<file path="src/rtl/lsu_pkg.sv">
// Shared types for the load/store unit: RV32I width codes, FSM states, captured request.
// The legality check lives here so the controller and any future users agree on it.
package lsu_pkg;

  localparam logic [2:0] F3_B  = 3'b000;
  localparam logic [2:0] F3_H  = 3'b001;
  localparam logic [2:0] F3_W  = 3'b010;
  localparam logic [2:0] F3_BU = 3'b100;
  localparam logic [2:0] F3_HU = 3'b101;

  typedef enum logic [2:0] {
    IDLE  = 3'd0,
    READ  = 3'd1,
    WRITE = 3'd2,
    RESP  = 3'd3,
    ERR   = 3'd4
  } state_t;

  // Only the byte offset is kept; the word address lives in the mem_addr register.
  typedef struct packed {
    logic        we;
    logic [2:0]  funct3;
    logic [1:0]  addr_lo;
    logic [31:0] wdata;
  } req_t;

  function automatic logic access_illegal(input logic we, input logic [2:0] funct3,
                                          input logic [1:0] addr_lo);
    case (funct3)
      F3_B:    return 1'b0;
      F3_H:    return addr_lo[0];
      F3_W:    return addr_lo != 2'b00;
      F3_BU:   return we;
      F3_HU:   return we | addr_lo[0];
      default: return 1'b1;
    endcase
  endfunction

endpackage

</file>
<file path="src/rtl/lsu_if.sv">
// Core-side request/response handshake plus the data_mem port of the load/store unit.
// slave = the LSU; master = whoever plays core and memory.
interface lsu_if #(
  parameter int ADDR_WIDTH = 32,
  parameter int DATA_WIDTH = 32
);
  logic                  req_valid;
  logic                  req_ready;
  logic                  req_we;
  logic [2:0]            req_funct3;
  logic [ADDR_WIDTH-1:0] req_addr;
  logic [DATA_WIDTH-1:0] req_wdata;
  logic                  resp_valid;
  logic                  resp_ready;
  logic [DATA_WIDTH-1:0] resp_rdata;
  logic                  resp_err;
  logic [ADDR_WIDTH-1:0] mem_addr;
  logic [DATA_WIDTH-1:0] mem_wdata;
  logic                  mem_we;
  logic [DATA_WIDTH-1:0] mem_rdata;

  modport slave (
    input  req_valid, req_we, req_funct3, req_addr, req_wdata, resp_ready, mem_rdata,
    output req_ready, resp_valid, resp_rdata, resp_err, mem_addr, mem_wdata, mem_we
  );

  modport master (
    output req_valid, req_we, req_funct3, req_addr, req_wdata, resp_ready, mem_rdata,
    input  req_ready, resp_valid, resp_rdata, resp_err, mem_addr, mem_wdata, mem_we
  );
endinterface

</file>
<file path="src/rtl/lsu_lane.sv">
// Combinational byte/halfword lane logic: store merge into a whole word, load extract + extend.
// Zero latency; no handshake.
module lsu_lane
  import lsu_pkg::*;
(
  input  logic [31:0] word,
  input  logic [31:0] wdata,
  input  logic [2:0]  funct3,
  input  logic [1:0]  addr_lo,
  output logic [31:0] merged,
  output logic [31:0] rdata
);
  logic [7:0]  byte_sel;
  logic [15:0] half_sel;

  always_comb begin
    byte_sel = word[{addr_lo, 3'b000} +: 8];
    half_sel = word[{addr_lo[1], 4'b0000} +: 16];

    // Untouched lanes come straight from the read word.
    merged = word;
    case (funct3)
      F3_B:    merged[{addr_lo, 3'b000} +: 8]     = wdata[7:0];
      F3_H:    merged[{addr_lo[1], 4'b0000} +: 16] = wdata[15:0];
      default: merged = wdata;
    endcase

    case (funct3)
      F3_B:    rdata = {{24{byte_sel[7]}}, byte_sel};
      F3_BU:   rdata = {24'h0, byte_sel};
      F3_H:    rdata = {{16{half_sel[15]}}, half_sel};
      F3_HU:   rdata = {16'h0, half_sel};
      F3_W:    rdata = word;
      default: rdata = 32'h0;
    endcase
  end
endmodule

</file>
<file path="src/rtl/lsu_ctrl.sv">
// Load/store unit FSM: one access at a time; 1 cycle for errors, 2 for loads/SW, 3 for SB/SH.
// req_ready only in IDLE; response held until resp_ready.
module lsu_ctrl
  import lsu_pkg::*;
#(
  parameter int ADDR_WIDTH = 32,
  parameter int DATA_WIDTH = 32
) (
  input logic  clk,
  input logic  rst_n,
  lsu_if.slave bus
);
  state_t                state;
  req_t                  req_q;
  logic [DATA_WIDTH-1:0] word_q;
  logic [DATA_WIDTH-1:0] lane_word;
  logic [DATA_WIDTH-1:0] lane_merged;
  logic [DATA_WIDTH-1:0] lane_rdata;
  logic                  illegal;

  assign illegal = access_illegal(bus.req_we, bus.req_funct3, bus.req_addr[1:0]);

  // In READ the word is still on mem_rdata; it lands in word_q on the same edge.
  assign lane_word = (state == READ) ? bus.mem_rdata : word_q;

  lsu_lane u_lane (
    .word    (lane_word),
    .wdata   (req_q.wdata),
    .funct3  (req_q.funct3),
    .addr_lo (req_q.addr_lo),
    .merged  (lane_merged),
    .rdata   (lane_rdata)
  );

  always_ff @(posedge clk or negedge rst_n) begin
    if (!rst_n) begin
      state          <= IDLE;
      req_q          <= '0;
      word_q         <= '0;
      bus.req_ready  <= 1'b1;
      bus.resp_valid <= 1'b0;
      bus.resp_err   <= 1'b0;
      bus.resp_rdata <= '0;
      bus.mem_addr   <= '0;
      bus.mem_wdata  <= '0;
      bus.mem_we     <= 1'b0;
    end else begin
      case (state)
        IDLE: begin
          if (bus.req_valid) begin
            req_q         <= '{we: bus.req_we, funct3: bus.req_funct3,
                               addr_lo: bus.req_addr[1:0], wdata: bus.req_wdata};
            bus.req_ready <= 1'b0;
            if (illegal) begin
              state          <= ERR;
              bus.resp_valid <= 1'b1;
              bus.resp_err   <= 1'b1;
              bus.resp_rdata <= '0;
            end else begin
              bus.mem_addr <= {bus.req_addr[ADDR_WIDTH-1:2], 2'b00};
              if (bus.req_we && bus.req_funct3 == F3_W) begin
                state         <= WRITE;
                bus.mem_we    <= 1'b1;
                bus.mem_wdata <= bus.req_wdata;
              end else begin
                state <= READ;
              end
            end
          end
        end
        READ: begin
          word_q <= bus.mem_rdata;
          if (req_q.we) begin
            state         <= WRITE;
            bus.mem_we    <= 1'b1;
            bus.mem_wdata <= lane_merged;
          end else begin
            state          <= RESP;
            bus.resp_valid <= 1'b1;
            bus.resp_err   <= 1'b0;
            bus.resp_rdata <= lane_rdata;
          end
        end
        WRITE: begin
          state          <= RESP;
          bus.mem_we     <= 1'b0;
          bus.resp_valid <= 1'b1;
          bus.resp_err   <= 1'b0;
          bus.resp_rdata <= '0;
        end
        RESP, ERR: begin
          if (bus.resp_ready) begin
            state          <= IDLE;
            bus.req_ready  <= 1'b1;
            bus.resp_valid <= 1'b0;
            bus.resp_err   <= 1'b0;
          end
        end
        default: begin
          state         <= IDLE;
          bus.req_ready <= 1'b1;
          bus.mem_we    <= 1'b0;
        end
      endcase
    end
  end
endmodule

</file>
<file path="src/flat_wrapper.sv">
// flat-port wrapper written by rule: the top's interface ports become plain ports
module lsu_ctrl_flat import lsu_pkg::*;
#(
  parameter int ADDR_WIDTH = 32,
  parameter int DATA_WIDTH = 32
)
  (clk, rst_n, bus_req_valid, bus_req_we, bus_req_funct3, bus_req_addr, bus_req_wdata, bus_resp_ready, bus_mem_rdata, bus_req_ready, bus_resp_valid, bus_resp_rdata, bus_resp_err, bus_mem_addr, bus_mem_wdata, bus_mem_we);
  lsu_if #(.ADDR_WIDTH(ADDR_WIDTH), .DATA_WIDTH(DATA_WIDTH)) bus_i ();
  input logic clk;
  input logic rst_n;
  input wire logic [$bits(bus_i.req_valid)-1:0] bus_req_valid;
  input wire logic [$bits(bus_i.req_we)-1:0] bus_req_we;
  input wire logic [$bits(bus_i.req_funct3)-1:0] bus_req_funct3;
  input wire logic [$bits(bus_i.req_addr)-1:0] bus_req_addr;
  input wire logic [$bits(bus_i.req_wdata)-1:0] bus_req_wdata;
  input wire logic [$bits(bus_i.resp_ready)-1:0] bus_resp_ready;
  input wire logic [$bits(bus_i.mem_rdata)-1:0] bus_mem_rdata;
  output wire logic [$bits(bus_i.req_ready)-1:0] bus_req_ready;
  output wire logic [$bits(bus_i.resp_valid)-1:0] bus_resp_valid;
  output wire logic [$bits(bus_i.resp_rdata)-1:0] bus_resp_rdata;
  output wire logic [$bits(bus_i.resp_err)-1:0] bus_resp_err;
  output wire logic [$bits(bus_i.mem_addr)-1:0] bus_mem_addr;
  output wire logic [$bits(bus_i.mem_wdata)-1:0] bus_mem_wdata;
  output wire logic [$bits(bus_i.mem_we)-1:0] bus_mem_we;
  assign bus_i.req_valid = bus_req_valid;
  assign bus_i.req_we = bus_req_we;
  assign bus_i.req_funct3 = bus_req_funct3;
  assign bus_i.req_addr = bus_req_addr;
  assign bus_i.req_wdata = bus_req_wdata;
  assign bus_i.resp_ready = bus_resp_ready;
  assign bus_i.mem_rdata = bus_mem_rdata;
  assign bus_req_ready = bus_i.req_ready;
  assign bus_resp_valid = bus_i.resp_valid;
  assign bus_resp_rdata = bus_i.resp_rdata;
  assign bus_resp_err = bus_i.resp_err;
  assign bus_mem_addr = bus_i.mem_addr;
  assign bus_mem_wdata = bus_i.mem_wdata;
  assign bus_mem_we = bus_i.mem_we;
  lsu_ctrl #(.ADDR_WIDTH(ADDR_WIDTH), .DATA_WIDTH(DATA_WIDTH)) u_core (.clk(clk), .rst_n(rst_n), .bus(bus_i));
endmodule
</file>
<file path="config.mk">
export PLATFORM = ihp-sg13g2
export DESIGN_NAME = lsu_ctrl_flat
export DESIGN_NICKNAME = d
export VERILOG_FILES = /design/src/rtl/lsu_pkg.sv /design/src/rtl/lsu_if.sv /design/src/rtl/lsu_lane.sv /design/src/rtl/lsu_ctrl.sv /design/src/flat_wrapper.sv
export SDC_FILE = /design/constraint.sdc
export NUM_CORES = 1
export LEC_CHECK = 0
export ABC_AREA = 1
export BUFFER_PORTS_ARGS = -buffer_cell sg13g2_buf_2
export CAP_MARGIN = 20
export CORE_MARGIN = 20
export CORE_UTILIZATION = 55
export DETAILED_ROUTE_END_ITERATION = 10
export PLACE_DENSITY_LB_ADDON = 0.12
export SLEW_MARGIN = 15
export SYNTH_ARGS = -nofsm -noshare
export SYNTH_HDL_FRONTEND = slang
export SYNTH_HIERARCHICAL = 1
export SYNTH_SLANG_ARGS = --single-unit
</file>
<file path="constraint.sdc">
create_clock -name clk -period 5.25 [get_ports clk]
set_input_delay 0.7875 -clock clk [delete_from_list [all_inputs] [get_ports clk]]
set_output_delay 0.7875 -clock clk [all_outputs]
set_load 0.01 [all_outputs]
</file>
; ---- Word-level counts from Yosys, hierarchy flattened
; Cells that the tools add are included.
[classes]
addsub = 2
mul = 0
div_mod_pow = 0
magnitude_cmp = 0
n_eq_ne = 19
n_shift = 6
muxes = 36
bitwise_logic = 4
reduce_logical = 18
[op_table]
columns = op, n
row1 = 32-bit 2-to-1 mux, 8
row2 = 32-bit one-hot mux with 5 select lines, 1
row3 = 32-bit one-hot mux with 2 select lines, 2
row4 = 32-bit one-hot mux with 3 select lines, 1
row5 = 32-bit bitwise mux, 2
row6 = "16-bit by 7-bit variable shift with 32-bit output, first input constant", 1
row7 = "8-bit by 7-bit variable shift with 32-bit output, first input constant", 1
row8 = 16-bit by 7-bit variable part select with 32-bit output, 1
row9 = 32-bit by 6-bit variable part select with 16-bit output, 1
row10 = 32-bit by 6-bit variable part select with 8-bit output, 1
row11 = 8-bit by 7-bit variable part select with 32-bit output, 1
row12 = "3-bit equality test, second input constant", 5
row13 = 5-bit AND reduction, 3
row14 = 5-bit negation with 7-bit output, 2
row15 = "3-bit by 2-bit equality test with 1-bit output, second input constant", 4
row16 = 1-bit 2-to-1 mux, 12
row17 = 3-bit one-hot mux with 4 select lines, 1
row18 = "3-bit by 1-bit equality test with 1-bit output, second input constant", 3
row19 = 3-bit zero test, 3
row20 = 3-bit 2-to-1 mux, 3
row21 = "2-bit != test, second input constant", 4
row22 = 1-bit one-hot mux with 4 select lines, 2
row23 = "2-bit by 1-bit != test with 1-bit output, second input constant", 3
row24 = 1-bit one-hot mux with 3 select lines, 2
row25 = other kinds (12), 18
[word_totals]
reg_bits = 171
latch_bits = 0
ramBits = 0
mem_bits_ro = 0
in_bits = 104
out_inout_bits = 100
word_cells = 98
n_memories = 0

; ---- Depth between registers and ports, before layout
; Gate-level depths: netlist of run 1.
[logic_depth]
ltp_word = 6
ltp_mapped = 16
depth_no_buf = 11

; ---- Modules after synthesis
; The synthesis of run 1 kept the hierarchy.
[modules_own_cells]
columns = module, n_inst, cells_per_inst, area_per_inst_um2, seq_area_each_um2
row1 = lsu_ctrl, 1, 740, 14063.3, 8377.1
row2 = lsu_lane, 1, 332, 2681.6, 0.0

; ---- Worst setup path before layout of run 1
; No wires, ideal clock.
[synth_timing]
path_kind = reg-to-reg
from = register u_core.state[1]
to = register, netlist name u_core/bus.resp_rdata[20]
t_arrival_ns = 1.565
setup_slack_ns = 3.563
path_stages_with_launch = 16
n_path_buf = 6
period_less_slack_ns = 1.687
path_cell_list = dfrbpq_1 -> nor2_2 -> buf_8 -> nand2_1 -> buf_4 -> buf_2 -> buf_2 -> mux2_1 -> nand2_1 -> nand2_1 -> nand3_1 -> buf_1 -> buf_2 -> nand3_1 -> nand2_1 -> o21ai_1
[synth_via]
elab_chain_len = 6
word_cells_on_any_way = 14
classes_between = 5 x eq/ne / 2 x shift / 4 x mux / 3 x reduce/logical
[synth_rtl]
columns = element, line_no
row1 = from (decl), lsu_ctrl.sv:13  ; state_t state;
row2 = from (signal assigned), lsu_ctrl.sv:37  ; state <= IDLE;
row3 = from (signal assigned), lsu_ctrl.sv:55  ; state <= ERR;
row4 = from (signal assigned), lsu_ctrl.sv:62  ; state <= WRITE;
row5 = 3-bit by 1-bit equality test with 1-bit output (*), lsu_ctrl.sv:24  ; assign lane_word = (state == READ) ? bus.mem_rdata : word_q;
row6 = 32-bit 2-to-1 mux (*), n/a
row7 = named net u_core.lane_word[15], lsu_ctrl.sv:16  ; logic [DATA_WIDTH-1:0] lane_word;
row8 = 32-bit by 6-bit variable part select with 16-bit output / 32-bit by 6-bit variable part select with 8-bit output (equally long branches), "lsu_lane.sv:18, lsu_lane.sv:17"
row9 = 32-bit one-hot mux with 5 select lines (*), lsu_lane.sv:28  ; case (funct3)
row10 = named net u_core.lane_rdata[20], lsu_ctrl.sv:18  ; logic [DATA_WIDTH-1:0] lane_rdata;
row11 = 32-bit 2-to-1 mux (*), lsu_ctrl.sv:73  ; if (req_q.we) begin
row12 = 32-bit one-hot mux with 3 select lines (*), lsu_ctrl.sv:48  ; case (state)
; The timed path passes the listed nets; every way through them passes the cells marked *. The select of a mux whose other input is x is not followed.
; A chain may end at the register's enable or synchronous reset.

; ---- Final worst setup path of run 1
[layout_timing]
from = register u_core.state[1]
to = register, netlist name u_core/bus.resp_rdata[27]
[layout_via]
elab_chain_len = 6
word_cells_on_any_way = 14
classes_between = 5 x eq/ne / 2 x shift / 4 x mux / 3 x reduce/logical
[layout_rtl]
columns = element, line_no
row1 = 3-bit by 1-bit equality test with 1-bit output (*), lsu_ctrl.sv:24
row2 = 32-bit 2-to-1 mux (*), n/a
row3 = named net u_core.lane_word[15], lsu_ctrl.sv:16
row4 = 32-bit by 6-bit variable part select with 16-bit output / 32-bit by 6-bit variable part select with 8-bit output (equally long branches), "lsu_lane.sv:18, lsu_lane.sv:17"
row5 = 32-bit one-hot mux with 5 select lines (*), lsu_lane.sv:28
row6 = named net u_core.lane_rdata[27], lsu_ctrl.sv:18
row7 = 32-bit 2-to-1 mux (*), lsu_ctrl.sv:73
row8 = 32-bit one-hot mux with 3 select lines (*), lsu_ctrl.sv:48
; Marked as above.

==> impl_metrics.json, run 1 <==
{
  "run_status": "complete, but fails checks",
  "failed_checks": "max-fanout violations",
  "syn-cell-area_um2": 16700,
  "clk_pin_slew_ps": 30,
  "final_max_slew_viol_count": 0,
  "ys.warnings.count": 5,
  "globalRouteTotalUtil": 0.107,
  "power_frac_seq": 0.451,
  "wirelength_um": 37200,
  "final_nets": 1473,
  "clock_tree_from_tritoncts": "done",
  "synth_cell_types": 24,
  "worst_ir_drop_on_vdd_mv": 5.50,
  "metal3_wirelength_um": 17400,
  "clkLatencyLatePin_ps": 370,
  "route.layer.metal2.wl_um": 18300,
  "cts_hold_bufs": 0,
  "placeableCoreArea_um2": 29600,
  "post_cts_resized": 0,
  "initial_core_util": 0.565,
  "syn_inst": 1072,
  "final_core_util": 0.672,
  "worst_r2r_setup_slack_ps": 2790,
  "synth_seq_area_share": 0.500,
  "final_common_cell": "sg13g2_nand2_1",
  "drv_fanout": 1,
  "die_outline_area_um2": 46000,
  "placement.io_buffers": 201,
  "criticalPathCategory": "flip-flop to flip-flop",
  "whs_path_depth": 2,
  "min_period_ps": 2460,
  "num_io_pins": 204,
  "power.static_leakage_uw": 0.729,
  "max-cap-violations": 0,
  "power.net_switching_uw": 1920,
  "taps": 0,
  "layout-area-overhead-vs-synth_pct": 19.0,
  "setup_total_negative_slack_ps": 0,
  "detail_route.vias_per_cell": 5.80,
  "worst_setup_end_kind": "flip-flop",
  "cts_sinks": 171,
  "post_route_ant_nets": 0,
  "timing.slew.headroom": 0.858,
  "reg2reg_depth": 16,
  "p_int_uw": 4360,
  "first_pass_iters": 4,
  "dr_total_vias": 7988,
  "power_density_nw_per_um2": 315,
  "total_power_uw": 6270,
  "cts_setup_buffers": 0,
  "rows": 45,
  "width_of_the_die_um": 214,
  "routed.top_layer": "Metal5",
  "final_hold_viol_count": 0,
  "skew_ps": 6.28,
  "post_drt_wl_per_cell_um": 27.0,
  "critPathRequiredTime_ps": 5490,
  "grt_first_pass_wirelength_um": 56000,
  "timing.hold.worst.start": "u_core/bus.mem_wdata[15]$_DFFE_PN0P_",
  "fraction_of_the_cycle_the_final_worst_path_needs": 0.469,
  "yosys_most_used_dff": "sg13g2_dfrbpq_1",
  "share_clk_of_total_power": 0.212,
  "routed-wl-metal4_um": 1480,
  "clock_tree.buffer_depth": 3,
  "critical_path.reg2reg.startpoint": "u_core/state[1]$_DFFE_PN0P_",
  "overflow": 0,
  "cts_made_buffers": 49,
  "antenna_cells": 0,
  "grt_pass1_vias": 8249,
  "setup_viol": 0,
  "dp.final_hpwl_um": 30100,
  "h_tree_levels": 5,
  "number_of_antenna_violations_at_the_first_check_in_global_routing": 0,
  "synth.ff_latch_count": 171,
  "arrival_ps": 2710,
  "ctsRootBufferMaster": "sg13g2_buf_8",
  "final_cell_mix": "326 x sg13g2_nand2_1, 201 x sg13g2_buf_2, 171 x sg13g2_dfrbpq_1",
  "rr_endpoint": "u_core/bus.resp_rdata[27]$_DFFE_PN0P_",
  "hold_path_class": "flip-flop to flip-flop",
  "gp_congestion": 0.536,
  "drcViolationCount": 0,
  "grt_setup_unrepaired": "false",
  "timing.fmax_mhz": 406,
  "hold_crit_endpoint": "u_core/bus.mem_wdata[15]$_DFFE_PN0P_",
  "switching_share": 0.306,
  "dieHeight_um": 214,
  "startpoint_type": "flip-flop",
  "layout-drive-gt1-share": 0.221,
  "worst_margin_slew_ps": 355,
  "power.combinational.fraction": 0.337,
  "path_max_fanout": 8,
  "syn-mean-instance-area_um2": 15.6,
  "grt_start_max_net_pins": 17,
  "drt-initial-drc-count": 402
}
[routing by layer]
metal | track usage | vias to the layer above
Metal5 | 0 | -
Metal4 | 0.00378 | 4
Metal3 | 0.179 | 190
Metal2 | 0.254 | 3594
Metal1 | - | 4200
[power groups by stage]
stage | logic (uW) | registers, uW | clock network [uW]
floorplan | 1540 | 2840 | 0
global route | 2360 | 2880 | 1400
CTS | 2130 | 2840 | 1340
global placement | 2090 | 2840 | 0
finish | 2120 | 2830 | 1330
detailed placement | 2110 | 2840 | 0
[final cells by class]
class | count | area, um^2
clock inverter | 11 | 59.9
inverter | 104 | 577
timing repair buffer | 312 | 2630
tie | 2 | 14.5
fill | 1528 | 9710
clock buffer | 49 | 1500
multi-input combinational | 729 | 6770
sequential | 171 | 8380
[flip-flops by register name, indices dropped and copies added (netlist names)]
name                   count
u_core/req_q              38
u_core/bus.mem_wdata      32
u_core/bus.resp_rdata     32
u_core/word_q             32
u_core/bus.mem_addr       30
u_core/state               3
u_core/bus.mem_we          1
u_core/bus.req_ready       1
u_core/bus.resp_err        1
u_core/bus.resp_valid      1
[kinds of logic after synthesis]
kind of cell           synth area share
AND/OR/NAND/NOR                   0.254
flip-flops                        0.500
buffers and inverters            0.0952
AO/OA/AOI/OAI                    0.0767
multiplexers                     0.0737
other                          0.000433
[cell usage after synthesis, types with 10 or more instances]
library cell	instances	area (um^2)
sg13g2_nand2_1	326	2370
sg13g2_dfrbpq_1	171	8380
sg13g2_o21ai_1	124	1120
sg13g2_inv_1	98	533
sg13g2_mux2_1	68	1230
sg13g2_nand3_1	63	572
sg13g2_nand2_2	38	414
sg13g2_nand4_1	32	348
sg13g2_buf_8	21	495
sg13g2_buf_1	20	145
sg13g2_nor2b_1	18	163
sg13g2_buf_2	17	154
sg13g2_nor2_1	17	123
sg13g2_a21oi_1	14	127
sg13g2_nand2b_1	12	109
sg13g2_nor2_2	10	109
[metrics by stage]
| stage | cell area [um^2] | hold slack (ps) | setup slack (ps) | instances |
|---|---|---|---|---|
| after global placement | 18400 | 276 | 2840 | 1318 |
| after CTS | 19900 | 289 | 2790 | 1378 |
| after floorplan | 16800 | 290 | 3560 | 1073 |
| final | 19900 | 286 | 2790 | 1378 |
| after detailed placement | 18400 | 279 | 2730 | 1318 |
| after global routing | 19900 | 297 | 2530 | 1378 |
[worst max-delay path, cell delays in order, from the launching register on]
cell and delay [ps]:
sg13g2_dfrbpq_1 220, sg13g2_nor2_2 120, sg13g2_nand2_1 320, sg13g2_buf_1 230, sg13g2_buf_1 200, sg13g2_buf_1 180, sg13g2_mux2_1 210, sg13g2_nand2_1 60
sg13g2_nand2_1 80, sg13g2_nand2_1 50, sg13g2_nand2_1 80, sg13g2_nand2_2 50, sg13g2_buf_1 140, sg13g2_buf_1 170, sg13g2_nand3_1 90, sg13g2_nand2_1 60
sg13g2_o21ai_1 60
[worst max-delay path by stage]
stage / start / end / slack [ps]
global placement: bus_req_addr[0] / u_core/bus.mem_addr[28]$_DFFE_PN0P_ / 2840
finish: u_core/state[1]$_DFFE_PN0P_ / u_core/bus.resp_rdata[27]$_DFFE_PN0P_ / 2790
global route: u_core/state[2]$_DFFE_PN0P_ / u_core/bus.resp_rdata[24]$_DFFE_PN0P_ / 2530
detailed placement: bus_req_addr[0] / u_core/bus.mem_addr[26]$_DFFE_PN0P_ / 2730
CTS: u_core/state[1]$_DFFE_PN0P_ / u_core/bus.resp_rdata[27]$_DFFE_PN0P_ / 2790
floorplan: u_core/state[1]$_DFFE_PN0P_ / u_core/bus.resp_rdata[20]$_DFFE_PN0P_ / 3560
Note: power is estimated with default switching activity, not from simulation.
==> inputs of run 2 (changes only) <==
Settings changed: ABC_AREA 1 to 0, CORE_UTILIZATION 55 to 50.
Clock period 5.25 ns to 2.15 ns, I/O delays scaled along.
==> run 2 against run 1 <==
The run still ends with max-fanout violations unresolved. Sequential share of layout area up 0.53 points. Register-to-register slack worse by 2400 ps. Clock skew down 1.1 ps. Worst hold slack worse by 150 ps. Critical endpoint is now u_core/bus.resp_rdata[25]$_DFFE_PN0P_. Final cell count down 13%. Via count down 4.2%.
==> impl_metrics.json, run 2 <==
{
  "dp.final_hpwl_um": 31000,
  "share_clk_of_total_power": 0.208,
  "whs_path_depth": 2,
  "cpLargestDelayFamily": "simple AND/OR/NAND/NOR gates",
  "syn-mean-instance-area_um2": 18.5,
  "arrival_ps": 2040,
  "grt_first_pass_wirelength_um": 57900,
  "startpoint_type": "flip-flop",
  "grt_start_max_net_pins": 17,
  "max-cap-violations": 0,
  "ys.warnings.count": 5,
  "critPathRequiredTime_ps": 2390,
  "critPathBufInv": 2,
  "synth.ff_latch_count": 171,
  "cts_setup_buffers": 0,
  "setup_slack_ps": 345,
  "use_metal3": 0.184,
  "timing.critical_path.slowest_stage_cell": "sg13g2_mux2_1",
  "grt_pass1_vias": 8064,
  "timing.hold.worst.start": "bus_req_addr[18]",
  "final_common_cell": "sg13g2_buf_2",
  "power_frac_seq": 0.441,
  "failed_checks": "max-fanout violations",
  "detail_route.vias_per_cell": 6.41,
  "worstSetupPathDepth": 11,
  "h_tree_levels": 5,
  "cts_hold_bufs": 0,
  "final_hold_viol_count": 0,
  "initial_core_util": 0.519,
  "final_max_slew_viol_count": 0,
  "syn-cell-area_um2": 16200,
  "final_nets": 1289,
  "cts_sinks": 171,
  "post_cts_resized": 0,
  "worst_margin_slew_ps": 490,
  "drt-initial-drc-count": 398,
  "rr_endpoint": "u_core/bus.resp_rdata[25]$_DFFE_PN0P_",
  "number_of_antenna_violations_at_the_first_check_in_global_routing": 0,
  "synth_cell_types": 32,
  "width_of_the_die_um": 220,
  "power.net_switching_uw": 4710,
  "synth_seq_area_share": 0.516,
  "critical_path.reg2reg.startpoint": "u_core/state[2]$_DFFE_PN0P_",
  "global_route.usage.metal2": 0.243,
  "grt.busiest_layer": "Metal2",
  "wirelength_um": 38800,
  "layout-area-overhead-vs-synth_pct": 21.2,
  "synth.cells.most_frequent": "171 x sg13g2_dfrbpq_1, 131 x sg13g2_mux2_1, 112 x sg13g2_nand2_1",
  "placeableCoreArea_um2": 31300,
  "timing.slew.headroom": 0.805,
  "post-synth-top-count-cell": "sg13g2_dfrbpq_1",
  "netlist.area_leader.share": 0.516,
  "hold_crit_endpoint": "u_core/bus.mem_addr[18]$_DFFE_PN0P_",
  "drcViolationCount": 0,
  "p_int_uw": 11000,
  "setup_total_negative_slack_ps": 0,
  "clock_tree.buffer_depth": 3,
  "synthTopCellsByArea": "sg13g2_dfrbpq_1 52%, sg13g2_mux2_1 15%, sg13g2_nand4_1 6.6%, sg13g2_o21ai_1 5.0%, sg13g2_nand2_1 5.0%",
  "drv_fanout": 1,
  "clk_pin_slew_ps": 30,
  "hold_path_class": "primary input to flip-flop",
  "gp_congestion": 0.572,
  "timing.fmax_mhz": 554,
  "power_density_nw_per_um2": 800,
  "cp_cell_sequence": "nor2_2 > nand2_2 > buf_1 > mux2_1 > mux2_1 > nand3_1 > nand2_2 > buf_1 > a21o_1 > nand2_1 > o21ai_1",
  "rows": 46,
  "fraction_of_the_cycle_the_final_worst_path_needs": 0.840,
  "dr_total_vias": 7652,
  "num_io_pins": 204,
  "first_pass_iters": 5,
  "cts_made_buffers": 49,
  "dieHeight_um": 220,
  "overflow": 0,
  "placement.io_buffers": 201,
  "post_route_ant_nets": 0,
  "antenna_cells": 0,
  "skew_ps": 5.18,
  "globalRouteTotalUtil": 0.105,
  "synth_area_leader_cell": "sg13g2_dfrbpq_1",
  "final_core_util": 0.629,
  "criticalPathCategory": "flip-flop to flip-flop",
  "worst_ir_drop_on_vdd_mv": 11.0,
  "largest_register_ffs": 38,
  "max_flop_register": "u_core/req_q",
  "path_max_fanout": 8,
  "power.static_leakage_uw": 0.858,
  "clkLatencyLatePin_ps": 370,
  "globalRoutemetal4Util": 0,
  "post_drt_wl_per_cell_um": 32.5,
  "switching_share": 0.299,
  "min_period_ps": 1810,
  "worst_setup_end_kind": "flip-flop",
  "taps": 0,
  "reg2reg_depth": 11,
  "timing.critical_path.slowest_cell_delay_ps": 220,
  "total_power_uw": 15700,
  "setup_viol": 0,
  "layout-drive-gt1-share": 0.224,
  "place_worst_setup_slack_ps": 390,
  "syn_inst": 880,
  "power.combinational.fraction": 0.352,
  "yosys_most_used_dff": "sg13g2_dfrbpq_1",
  "clock_tree_from_tritoncts": "done",
  "die_outline_area_um2": 48500,
  "final_cell_mix": "204 x sg13g2_buf_2, 171 x sg13g2_dfrbpq_1, 131 x sg13g2_mux2_1",
  "run_status": "complete, but fails checks",
  "ctsRootBufferMaster": "sg13g2_buf_8",
  "grt_setup_unrepaired": "false",
  "worst_r2r_setup_slack_ps": 340
}
==> run 2: changes by cell type in the layout (fill, tap and decap cells not counted), sizes merged, moves of 13 or more <==
cell,before,now
and2,1,37
nand4,32,98
nand3,63,8
o21ai,124,90
inv,115,59
a22oi,3,38
mux2,68,131
nand2,364,116
a21o,0,18
buf,361,374
nor2,27,13
==> run 2: cell type report <==
class | count | area (um^2)
fillers | 1593 | 11600
multi-input cells | 588 | 6720
flip-flops and latches | 171 | 8380
tie cells | 2 | 14.5
inverters | 48 | 261
repair buffers | 325 | 2750
clock inverters | 11 | 59.9
clock buffers | 49 | 1500
==> run 2: worst max path at each step <==
stage | start | to | slack, ps
final | u_core/state[2]$_DFFE_PN0P_ | u_core/bus.resp_rdata[25]$_DFFE_PN0P_ | 340
after global routing | u_core/state[2]$_DFFE_PN0P_ | u_core/bus.resp_rdata[30]$_DFFE_PN0P_ | 210
after CTS | u_core/state[2]$_DFFE_PN0P_ | u_core/bus.resp_rdata[28]$_DFFE_PN0P_ | 370
after detailed placement | u_core/state[2]$_DFFE_PN0P_ | u_core/bus.resp_rdata[25]$_DFFE_PN0P_ | 390
after global placement | u_core/state[0]$_DFFE_PN0P_ | u_core/bus.resp_rdata[1]$_DFFE_PN0P_ | 400
after floorplan | u_core/state[1]$_DFFE_PN0P_ | u_core/bus.resp_rdata[21]$_DFFE_PN0P_ | 710
==> run 2: layer usage <==
| layer | part of all wire | wire, um | vias to the layer above |
|---|---|---|---|
| Metal5 | 0.00057 | 22 | - |
| Metal4 | 0.020 | 766 | 2 |
| Metal1 | - | - | 3884 |
| Metal3 | 0.49 | 19200 | 168 |
| Metal2 | 0.48 | 18800 | 3598 |
==> run 2: power groups by stage <==
stage	combinational [uW]	clock [uW]	sequential, uW
2_1_floorplan	3740	0	6960
3_3_place_gp	5420	0	6950
3_5_place_dp	5480	0	6970
4_1_cts	5520	3280	6950
5_1_grt	6070	3420	7060
6_report	5540	3270	6940
==> run 2: kinds of logic (layout without fill, tap and decap cells) <==
logic type,count (synthesis),after routing,share of synthesized area
simple gates,301,301,0.171
mux,131,131,0.146
other cells,1,2,0.000447
flops,171,171,0.516
buf+inv,120,433,0.0702
compound gates,156,156,0.0967
==> run 2: stage by stage <==
stage | instance area (um^2) | instances | hold slack [ps]
finish | 19700 | 1194 | 136
global route | 19700 | 1194 | 100
CTS | 19700 | 1194 | 102
detailed placement | 18100 | 1134 | 289
global placement | 18100 | 1134 | 288
floorplan | 16200 | 881 | 295
==> inputs of run 3 (changes only) <==
Settings changed: CORE_UTILIZATION 50 to 55.
Clock period 2.15 ns to 1.86 ns, I/O delays scaled along.
==> run 3 against run 2 <==
The flow still finishes with violations (max-fanout violations). Clock skew grew 2.0 ps. Global-route usage grew 0.85 points. Wire length grew 0.86%. First-iteration DRC count grew 40%. Critical path type unchanged. Largest power group unchanged.
==> impl_metrics.json, run 3 (synthesized netlist as in run 2, its figures left out) <==
{
  "critPathRequiredTime_ps": 2100,
  "total_power_uw": 18300,
  "routed-wl-metal4_um": 1190,
  "wirelength_um": 39100,
  "clk_pin_slew_ps": 30,
  "worst_setup_end_kind": "flip-flop",
  "final.fill_count": 1334,
  "taps": 0,
  "width_of_the_die_um": 212,
  "gp_congestion": 0.608,
  "run_status": "complete, but fails checks",
  "post_cts_resized": 0,
  "switching_share": 0.301,
  "grt_start_max_net_pins": 17,
  "power.net_switching_uw": 5490,
  "largest_register_ffs": 38,
  "cts_made_buffers": 49,
  "reg2reg_depth": 9,
  "max_flop_register": "u_core/req_q",
  "num_io_pins": 204,
  "setup_total_negative_slack_ps": 0,
  "placeableCoreArea_um2": 28500,
  "final_core_util": 0.692,
  "clock_tree_from_tritoncts": "done",
  "power.combinational.fraction": 0.353,
  "detail_route.vias_per_cell": 6.53,
  "timing.fmax_mhz": 595,
  "route.layer.metal2.wl_um": 19100,
  "startpoint_type": "flip-flop",
  "h_tree_levels": 5,
  "cts_hold_bufs": 0,
  "whs_path_depth": 2,
  "cts_sinks": 171,
  "drcViolationCount": 0,
  "overflow": 0,
  "hold_path_class": "primary input to flip-flop",
  "setup_viol": 0,
  "layout-drive-gt1-share": 0.225,
  "initial_core_util": 0.570,
  "globalRouteTotalUtil": 0.114,
  "antenna_cells": 0,
  "min_period_ps": 1680,
  "grt_pass1_vias": 8060,
  "routed.top_layer": "Metal5",
  "final_hold_viol_count": 0,
  "timing.critical_path.slowest_stage_cell": "sg13g2_mux2_1",
  "power_density_nw_per_um2": 926,
  "cpLargestDelayFamily": "simple AND/OR/NAND/NOR gates",
  "post_route_ant_nets": 0,
  "die_outline_area_um2": 44900,
  "post_drt_wl_per_cell_um": 32.6,
  "drv_fanout": 1,
  "first_pass_iters": 7,
  "criticalPathCategory": "flip-flop to flip-flop",
  "clkLatencyLatePin_ps": 370,
  "final_common_cell": "sg13g2_buf_2",
  "timing.critical_path.slowest_cell_delay_ps": 260,
  "critPathBufInv": 1,
  "drt-initial-drc-count": 559,
  "grt_setup_unrepaired": "false",
  "layout-area-overhead-vs-synth_pct": 21.5,
  "fraction_of_the_cycle_the_final_worst_path_needs": 0.903,
  "final_cell_mix": "206 x sg13g2_buf_2, 171 x sg13g2_dfrbpq_1, 131 x sg13g2_mux2_1",
  "worst_margin_slew_ps": 465,
  "power.static_leakage_uw": 0.691,
  "cts_setup_buffers": 0,
  "share_clk_of_total_power": 0.207,
  "failed_checks": "max-fanout violations",
  "worstSetupPathDepth": 9,
  "worst_ir_drop_on_vdd_mv": 31.7,
  "grt_first_pass_wirelength_um": 58100,
  "dieHeight_um": 212,
  "metal3_wirelength_um": 18800,
  "skew_ps": 7.20,
  "p_int_uw": 12800,
  "dr_total_vias": 7837,
  "power_frac_seq": 0.440,
  "placement.io_buffers": 201,
  "arrival_ps": 1920,
  "timing.slew.headroom": 0.814,
  "path_max_fanout": 8,
  "dp.final_hpwl_um": 31300,
  "clock_tree.buffer_depth": 3,
  "final_max_slew_viol_count": 0,
  "cp_cell_sequence": "nor2_2 > nand2_2 > buf_1 > mux2_1 > mux2_1 > o21ai_1 > o21ai_1 > nand4_1 > nand4_1",
  "rows": 44,
  "final_nets": 1295,
  "max-cap-violations": 0,
  "ctsRootBufferMaster": "sg13g2_buf_8",
  "number_of_antenna_violations_at_the_first_check_in_global_routing": 0
}
[run 3: cell types whose count changed in the layout (fill, tap and decap cells not counted)]
cell          delta
sg13g2_buf_2     +2
sg13g2_buf_1     +4
[run 3: path summary, 6_finish.rpt]
path                                                        from                               endpoint  slack, ps
min in group asynchronous                                  rst_n   u_core/bus.mem_wdata[27]$_DFFE_PN0P_        270
min                                             bus_req_addr[20]    u_core/bus.mem_addr[20]$_DFFE_PN0P_        100
max reg2reg                          u_core/state[2]$_DFFE_PN0P_   u_core/bus.mem_wdata[30]$_DFFE_PN0P_        180
max in group asynchronous                                  rst_n  u_core/bus.resp_rdata[22]$_DFFE_PN0P_       1120
min reg2reg                u_core/bus.resp_rdata[19]$_DFFE_PN0P_  u_core/bus.resp_rdata[19]$_DFFE_PN0P_        290
max                                  u_core/state[2]$_DFFE_PN0P_   u_core/bus.mem_wdata[30]$_DFFE_PN0P_        180
[run 3: power by group through the flow]
stage | combinational (uW) | clock, uW | sequential, uW
floorplan | 4320 | 0 | 8040
finish | 6450 | 3780 | 8030
global placement | 6340 | 0 | 8030
detailed placement | 6350 | 0 | 8060
CTS | 6420 | 3800 | 8030
global route | 7050 | 3960 | 8160
[run 3: stage by stage]
step	instances	hold slack (ps)	area, um^2	setup slack (ps)
after global routing	1200	66.0	19700	46.4
final	1200	100	19700	180
after detailed placement	1140	290	18200	237
after global placement	1140	289	18200	205
after floorplan	881	295	16200	422
after CTS	1200	74.0	19700	185
[run 3: per-layer routing]
| metal | global-route usage | vias to the layer above |
|---|---|---|
| Metal5 | 0 | - |
| Metal4 | 0.00227 | 11 |
| Metal3 | 0.196 | 193 |
| Metal2 | 0.264 | 3713 |
| Metal1 | - | 3920 |
[run 3: cell type report]
cell class | count | area (um^2) | share of cell area
multi-input combinational | 588 | 6720 | 0.341
tie | 2 | 14.5 | 0.000736
sequential | 171 | 8380 | 0.425
clock inverter | 11 | 59.9 | 0.00304
inverter | 48 | 261 | 0.0132
timing repair buffer | 331 | 2790 | 0.142
clock buffer | 49 | 1500 | 0.0762
